File: src/rtl/factorizer_pkg.sv
`default_nettype none
// ============================================================================
// Module      : factorizer_pkg
// Description : Shared types and constants for the trial-division factorizer.
// Revision    : 1.0 - initial release
// ============================================================================
package factorizer_pkg;

   // Default operand / factor width of the engine.
   localparam int DEFAULT_WIDTH = 8;

   // Trial divisors run 2, 3, 5, 7, ... : the first odd divisor follows 2.
   localparam int FIRST_ODD_DIVISOR = 3;

   // Control states of the factorizer.
   typedef enum logic [2:0] {
      IDLE      = 3'd0,
      CHECK     = 3'd1,
      DIV       = 3'd2,
      EMIT      = 3'd3,
      EMIT_LAST = 3'd4
   } state_t;

endpackage
`default_nettype wire

File: src/rtl/seq_divider.sv
`default_nettype none
// ============================================================================
// Module      : seq_divider
// Description : Restoring unsigned divider, one quotient bit per cycle.
//               Produces quot/rem WIDTH cycles after start, with a
//               one-cycle done pulse. The divisor must be held stable while
//               a division is running.
// Revision    : 1.0 - initial release
// ============================================================================
module seq_divider
   import factorizer_pkg::*;
#(
   parameter int WIDTH = DEFAULT_WIDTH
) (
   input  logic             clk,
   input  logic             rst_n,
   input  logic             start_i,
   input  logic [WIDTH-1:0] dividend_i,
   input  logic [WIDTH-1:0] divisor_i,
   output logic             done_o,
   output logic [WIDTH-1:0] quot_o,
   output logic [WIDTH-1:0] rem_o
);

   localparam int CNT_W = $clog2(WIDTH + 1);

   logic             running;
   logic [CNT_W-1:0] count;
   logic [WIDTH-1:0] rem;
   logic [WIDTH-1:0] quot;
   logic [WIDTH:0]   trial;
   logic [WIDTH:0]   trial_sub;

   // Partial remainder shifted left by one, pulling in the next dividend bit.
   always_comb begin
      trial     = {rem, quot[WIDTH-1]};
      trial_sub = trial - {1'b0, divisor_i};
   end

   // Iterate one restoring step per cycle; the quotient register doubles as
   // the dividend shift register.
   always_ff @(posedge clk) begin
      if (!rst_n) begin
         running <= 1'b0;
         count   <= '0;
         rem     <= '0;
         quot    <= '0;
         done_o  <= 1'b0;
      end else begin
         done_o <= 1'b0;
         if (start_i) begin
            running <= 1'b1;
            count   <= CNT_W'(WIDTH - 1);
            rem     <= '0;
            quot    <= dividend_i;
         end else if (running) begin
            if (trial >= {1'b0, divisor_i}) begin
               rem  <= trial_sub[WIDTH-1:0];
               quot <= {quot[WIDTH-2:0], 1'b1};
            end else begin
               rem  <= trial[WIDTH-1:0];
               quot <= {quot[WIDTH-2:0], 1'b0};
            end
            if (count == '0) begin
               running <= 1'b0;
               done_o  <= 1'b1;
            end else begin
               count <= count - 1'b1;
            end
         end
      end
   end

   assign quot_o = quot;
   assign rem_o  = rem;

endmodule
`default_nettype wire

File: src/rtl/trial_factorizer.sv
`default_nettype none
// ============================================================================
// Module      : trial_factorizer
// Description : Prime factorisation by trial division. Streams the prime
//               factors of value_i in ascending order (with multiplicity)
//               over a valid/ready interface; the last factor is flagged.
// Revision    : 1.0 - initial release
// ============================================================================
module trial_factorizer
   import factorizer_pkg::*;
#(
   parameter int WIDTH = DEFAULT_WIDTH
) (
   input  logic             clk,
   input  logic             rst_n,
   input  logic             start_i,
   input  logic [WIDTH-1:0] value_i,
   output logic             busy_o,
   output logic             fac_valid_o,
   input  logic             fac_ready_i,
   output logic [WIDTH-1:0] fac_data_o,
   output logic             fac_last_o
);

   state_t             state;
   state_t             state_next;
   logic [WIDTH-1:0]   n;
   logic [WIDTH-1:0]   n_next;
   logic [WIDTH-1:0]   d;
   logic [WIDTH-1:0]   d_next;
   logic [WIDTH-1:0]   data;
   logic [WIDTH-1:0]   data_next;
   logic               div_start;
   logic               div_done;
   logic [WIDTH-1:0]   div_quot;
   logic [WIDTH-1:0]   div_rem;
   logic [2*WIDTH-1:0] d_sq;

   // Full-width square so the d*d > n test never wraps.
   assign d_sq = {{WIDTH{1'b0}}, d} * {{WIDTH{1'b0}}, d};

   seq_divider #(
      .WIDTH (WIDTH)
   ) u_divider (
      .clk        (clk),
      .rst_n      (rst_n),
      .start_i    (div_start),
      .dividend_i (n),
      .divisor_i  (d),
      .done_o     (div_done),
      .quot_o     (div_quot),
      .rem_o      (div_rem)
   );

   // Next-state and datapath updates for the trial-division loop.
   always_comb begin
      state_next = state;
      n_next     = n;
      d_next     = d;
      data_next  = data;
      div_start  = 1'b0;
      case (state)
         IDLE: begin
            if (start_i) begin
               n_next = value_i;
               d_next = WIDTH'(2);
               if (value_i < WIDTH'(2)) begin
                  data_next  = value_i;
                  state_next = EMIT_LAST;
               end else begin
                  state_next = CHECK;
               end
            end
         end
         CHECK: begin
            // Once d exceeds sqrt(n), whatever remains of n is prime.
            if (d_sq > {{WIDTH{1'b0}}, n}) begin
               data_next  = n;
               state_next = EMIT_LAST;
            end else begin
               div_start  = 1'b1;
               state_next = DIV;
            end
         end
         DIV: begin
            if (div_done) begin
               if (div_rem == '0) begin
                  data_next  = d;
                  n_next     = div_quot;
                  state_next = EMIT;
               end else begin
                  d_next     = (d == WIDTH'(2)) ? WIDTH'(FIRST_ODD_DIVISOR) : d + WIDTH'(2);
                  state_next = CHECK;
               end
            end
         end
         EMIT: begin
            if (fac_ready_i) state_next = CHECK;
         end
         EMIT_LAST: begin
            if (fac_ready_i) state_next = IDLE;
         end
         default: state_next = IDLE;
      endcase
   end

   // State, working operands and output data register.
   always_ff @(posedge clk) begin
      if (!rst_n) begin
         state <= IDLE;
         n     <= '0;
         d     <= '0;
         data  <= '0;
      end else begin
         state <= state_next;
         n     <= n_next;
         d     <= d_next;
         data  <= data_next;
      end
   end

   // Outputs decode the registered state only; ready never reaches valid.
   assign busy_o      = (state != IDLE);
   assign fac_valid_o = (state == EMIT) || (state == EMIT_LAST);
   assign fac_last_o  = (state == EMIT_LAST);
   assign fac_data_o  = data;

endmodule
`default_nettype wire

File: config.mk
export PLATFORM = ihp-sg13g2
export DESIGN_NAME = trial_factorizer
export DESIGN_NICKNAME = d
export VERILOG_FILES = /design/src/rtl/factorizer_pkg.sv /design/src/rtl/seq_divider.sv /design/src/rtl/trial_factorizer.sv
export SDC_FILE = /design/constraint.sdc
export NUM_CORES = 1
export LEC_CHECK = 0
export ABC_AREA = 0
export BUFFER_PORTS_ARGS = -buffer_cell sg13g2_buf_2
export CAP_MARGIN = 20
export CORE_AREA = 20 20 191 152
export CTS_CLUSTER_DIAMETER = 150
export CTS_CLUSTER_SIZE = 5
export DETAILED_ROUTE_END_ITERATION = 8
export DIE_AREA = 0 0 211 172
export PLACE_DENSITY_LB_ADDON = 0.25
export SLEW_MARGIN = 20
export SYNTH_ARGS = -nofsm -noshare
export SYNTH_HDL_FRONTEND = slang
export SYNTH_SLANG_ARGS = --single-unit
File: constraint.sdc
create_clock -name clk -period 7.1 [get_ports clk]
set_input_delay 0 -clock clk [delete_from_list [all_inputs] [get_ports clk]]
set_output_delay 0 -clock clk [all_outputs]
set_load 0.05 [all_outputs]
### Word-level counts from Yosys, hierarchy flattened

Index checks and enable logic that the tools add are counted.

| operators by class | value |
|---|---|
| multiply operators | 1 |
| multiplexer cells | 36 |
| reduce and logical (&&, ||, !) cells | 16 |
| add/subtract/negate cells | 3 |
| $lt $le $gt $ge | 3 |
| eq/ne operators | 14 |
| bitwise operators | 3 |

Operator list:

| kind | number |
|---|---|
| $mux W8 | 15 |
| $pmux W8 S2 | 2 |
| $mux W3 | 9 |
| $pmux W8 S3 | 1 |
| $gt A16 B8 Y1 | 1 |
| $mul A8 B8 Y16 | 1 |
| $ne A2 B2 Y1 const B | 8 |
| $pmux W3 S5 | 1 |
| $reduce_and A4 Y1 | 3 |
| $ge A9 B8 Y1 | 1 |
| $add A8 B2 Y8 const B | 1 |
| $eq A8 B2 Y1 const B | 1 |
| $logic_not A8 Y1 | 1 |
| $lt A8 B2 Y1 const B | 1 |
| $sub A8 B8 Y8 | 1 |
| $mux W1 | 7 |
| $eq A3 B2 Y1 const B | 2 |
| $reduce_and A6 Y1 | 1 |
| $reduce_bool A3 Y1 | 2 |
| $logic_not A4 Y1 | 1 |
| $reduce_and A2 Y1 | 2 |
| $reduce_bool A2 Y1 | 2 |
| $sub A4 B1 Y4 const B | 1 |
| $eq A3 B1 Y1 const B | 1 |
| other kinds (8) | 10 |

| word-level totals | value |
|---|---|
| bits in registers | 49 |
| logic and storage cells | 86 |
| output and inout bits | 11 |
| input bits | 12 |

### Logic depth before layout (Yosys ltp)

| logic depth | value |
|---|---|
| word-level depth | 6 |
| mapped depth | 18 |
| gate-level depth less buffers | 12 |

### Modules after synthesis

A second synthesis with hierarchy kept.

| second synthesis, totals | value |
|---|---|
| cells, all modules | 775 |
| area total of the unflattened synthesis | 9519.0 sq um |

By module, submodules not included:

| module | cells an instance | times used | area an instance (sq um) |
|---|---|---|---|
| trial_factorizer | 577 | 1 | 6735.8 |
| seq_divider | 198 | 1 | 2783.2 |

### Least setup slack after synthesis

Ideal clock, no wire load.

| timing | value |
|---|---|
| path kind | flip-flop to flip-flop |
| from | register d[6] |
| to | register data[0] (netlist: fac_data_o[0]) |
| slack | 4.850 ns |
| path buffers | 6 |
| data arrival time | 2.128 ns |
| stages on the path, launching flop included | 19 |
| cell sequence | dfrbpq_1 buf_16 and2_1 buf_4 and2_1 a221oi_1 buf_2 a21oi_1 a221oi_1 buf_2 xnor2_1 o21ai_1 nand4_1 a21oi_2 nand4_1 buf_4 nand4_1 buf_8 mux2_1 |

| on the way | value |
|---|---|
| word-level cells in the longest chain between the ends | 4 |

Ends and longest elaborated chain:

| element | line | text |
|---|---|---|
| from (decl) | trial_factorizer.sv:29 | `logic [WIDTH-1:0] d;` |
| from (signal assigned) | trial_factorizer.sv:117 | `d <= d_next;` |
| $mul A8 B8 Y16 | trial_factorizer.sv:40 | `assign d_sq = {{WIDTH{1'b0}}, d} * {{WIDTH{1'b0}}, d};` |
| $gt A16 B8 Y1 | trial_factorizer.sv:77 | `if (d_sq > {{WIDTH{1'b0}}, n}) begin` |
| $ne A2 B2 Y1 (no line) | -- |  |
| $reduce_and A6 Y1 (no line) | -- |  |
| to (signal assigned) | trial_factorizer.sv:118 | `data <= data_next;` |
| to (decl) | trial_factorizer.sv:31 | `logic [WIDTH-1:0] data;` |

Every way passes these cells.
A chain may end at the register's enable or synchronous reset.

### Worst setup path after layout

| timing | value |
|---|---|
| from | register d[5] |
| to | register data[5] (netlist: fac_data_o[5]) |

| on the way | value |
|---|---|
| word-level cells in the longest chain between the ends | 4 |
| elaborated cells between the ends (all ways) | 7 |

Ends and longest elaborated chain:

| element | line |
|---|---|
| $mul A8 B8 Y16 | trial_factorizer.sv:40 |
| $gt A16 B8 Y1 | trial_factorizer.sv:77 |
| $ne A2 B2 Y1 (no line) | -- |
| $reduce_and A6 Y1 (no line) | -- |

Parallel ways exist; a longest one is shown, timed or not. The select of a mux whose other input is x is not followed.

==> results.cfg <==
[run_status]
status = completed

[grt]
grt_pass1_wl_um = 29600
grt_max_degree = 9
grt_overflow_total = 0
grt_pass1_vias = 4802
grt_use_total_pct = 6.89
antenna_found_initial = 0

[timing]
skew_ns = 0.00569
relSlewSlack_pct = 75.6
rsz0062_at_grt = false
setup_tns_ns = 0
slew_violations = 0
drv_fanout = 0
min_period_ns = 3.51
fin_crit_sh_pct = 49.5
setup_violations = 0
finalHoldViolations = 0
worst_pin_slew_ns = 0.613
fmax_mhz = 284

[routing]
remaining_drc_errors = 0
dr.pass1.iters = 4
routed_wl_um = 18400
via_per_inst = 6.28
ant_nets = 0
vias = 4762
avgRoutedWirePerCell_um = 24.2
drt_iter0_drc = 219

[worst_hold_path]
worstHoldPathType = in -> reg
worstHoldStart = rst_n

[placed_design]
hpwl_um = 14500
io_buffers = 22
gp_congestion = 0.480

[flow_run]
max_cap_viol_count = 0

[setup_path]
crit_chain = buf_1, nand2_2, o21ai_1, a221oi_1, buf_1, a21oi_1, a221oi_1, xnor2_1, o21ai_1, nand4_1, a21oi_2, nand4_1, nand4_1, mux2_1
startpoint = d[5]
critPathTopFamily = compound AO/OA/AOI/OAI gates
cp_common_cell = nand4_1
cp_data_arrival_time_ns = 3.58
worstSetupPathType = reg -> reg
cp.required_ns = 7.16
max_stage_delay_ns = 0.45
crit_fanout = 8
cp-start-kind = flip-flop
end_kind = flip-flop
r2r-start = d[5]
critPathSlowestCell = nand4_1
crit_buf_inv = 2

[floorplanning]
io_pins = 23
die_w_um = 211
die_area_um2 = 36300
die_h_um = 172
rows = 34
start_util_pct = 39.4
core-area_um2 = 21900
tapCellCount = 0

[final_layout]
fill_cells = 1428
n_antenna_cell = 0
fin_nets = 765
final_util_pct = 41.7
area_growth_pct = 5.80
drive_gt1_share_pct = 5.01

[clock_network]
clk_latency_ns = 0.18
path_clk_slew_ns = 0.04
cts_root_buf = buf_8
cts_resized = 0
cts_max_path_buffers = 2
htree_num_levels = 3
numClockSinks = 49
numCtsBuffers = 9
cts_setup_buffers = 0
hold_buffers = 0
cts_tree = built

[synthesis]
synth_xor_area_share_pct = 5.88
synth_comb_area_leader = simple AND/OR/NAND/NOR gates
ys.flop_type = dfrbpq_1
synth_cell_types = 36
ys_seq_area_share_pct = 27.8
synth-compound-area-share_pct = 21.3
synthCells = 673
synth_commonest_cells = 71 x a21oi_1, 71 x nor2_1, 58 x o21ai_1
synth_area_leader_cell = dfrbpq_1
synth.area.top_cells = dfrbpq_1 28%, a21oi_1 7.5%, o21ai_1 6.1%, nor2_1 6.0%, mux2_1 5.5%
ys_seq_elements = 49
avgSynthCellArea_um2 = 12.8
muxShareOfSynthArea_pct = 5.46
syn-cell-area_um2 = 8640
synth_simple_gate_area_share_pct = 29.9
synth_top_area_share_pct = 27.8
ys.warnings.count = 1

[power_and_ir_drop]
p_per_area_nw_per_um2 = 129
power_leakage_uw = 0.822
ir_drop_mv = 1.22
sequential cells by signal, summed over array words and instances, names as in the netlist:
signal / count
d: 8
fac_data_o: 8
n: 8
u_divider.quot_o: 8
u_divider.rem_o: 8
u_divider.count: 4
state: 3
u_divider.done_o: 1
u_divider.running: 1
report_power, final:
part,total [uW],switching (uW),internal (uW)
Combinational,475,279,196
Sequential,530,48.3,482
Clock,177,79.9,96.4
placed cells by master (no fill, tap or decap):
cell	instances
nor2_1	71
nand2_1	57
buf_2	22
or4_1	1
mux2_1	26
o21ai_1	58
a21o_1	12
or2_1	11
nor2_2	1
nor2b_1	23
a22oi_1	29
nand3_1	20
nand2_2	2
dfrbpq_1	49
a221oi_1	13
nor3_1	24
nor4_1	4
and4_1	3
buf_1	57
xor2_1	9
inv_1	26
or3_1	4
tiehi	49
buf_8	9
nand3b_1	3
and2_1	39
and3_1	3
a21oi_2	1
nand4_1	8
nand2b_1	24
nor4_2	1
a21oi_1	71
xnor2_1	26
inv_2	2
worst paths after layout:
kind	depth (start not counted)	to	slack [ns]
setup / recovery	14	fac_data_o[5]	3.59
hold / removal	2	u_divider.quot_o[0]	0.04
setup reg to reg	14	fac_data_o[5]	3.59
hold reg to reg	1	u_divider.done_o	0.30
worst register-to-register path: cells and delay by family (launching register included):
| family | cells | stage delay [ns] |
|---|---|---|
| AOI/OAI and AO/OA | 6 | 1.18 |
| xor gates and xnor gates | 1 | 0.22 |
| buffers and inverters | 2 | 0.42 |
| DFF | 1 | 0.24 |
| muxes | 1 | 0.23 |
| and+or+nand+nor | 4 | 1.11 |
cell type report:
class                           count  area (um2)  share of cell area, %
Inverter                           21         118                   1.29
Multi-Input combinational cell    544        5400                   59.1
Clock inverter                      7        38.1                  0.417
Timing Repair Buffer               79         613                   6.71
Sequential cell                    49        2400                   26.3
Clock buffer                        9         212                   2.32
Tie cell                           49         356                   3.89
layer usage:
layer   up-vias  wire (um)  global-route usage (%)
Metal5        -         38                       0
Metal4        4        553                       0
Metal3      130       9180                    12.4
Metal2     2163       8570                    15.5
Metal1     2465          -                       -
kinds of logic (layout without fill, tap and decap cells):
family | count (synthesis) | in the layout
and+or+nand+nor | 299 | 299
AOI/OAI and AO/OA | 184 | 184
buffers and inverters | 79 | 116
DFF | 49 | 49
xor gates and xnor gates | 35 | 35
muxes | 26 | 26
other | 1 | 49
metrics by stage:
stage	instance area, um2	hold slack (ns)	setup WS (ns)	std cells	power [uW]
global route	9140	0.0338	3.29	758	1260
floorplan	8980	0.198	4.85	721	929
detailed placement	8890	0.227	3.62	742	1010
global placement	8890	0.218	3.76	742	1000
CTS	9140	0.0253	3.61	758	1190
finish	9140	0.0353	3.59	758	1180
Note: power is estimated with default switching activity, not from simulation.
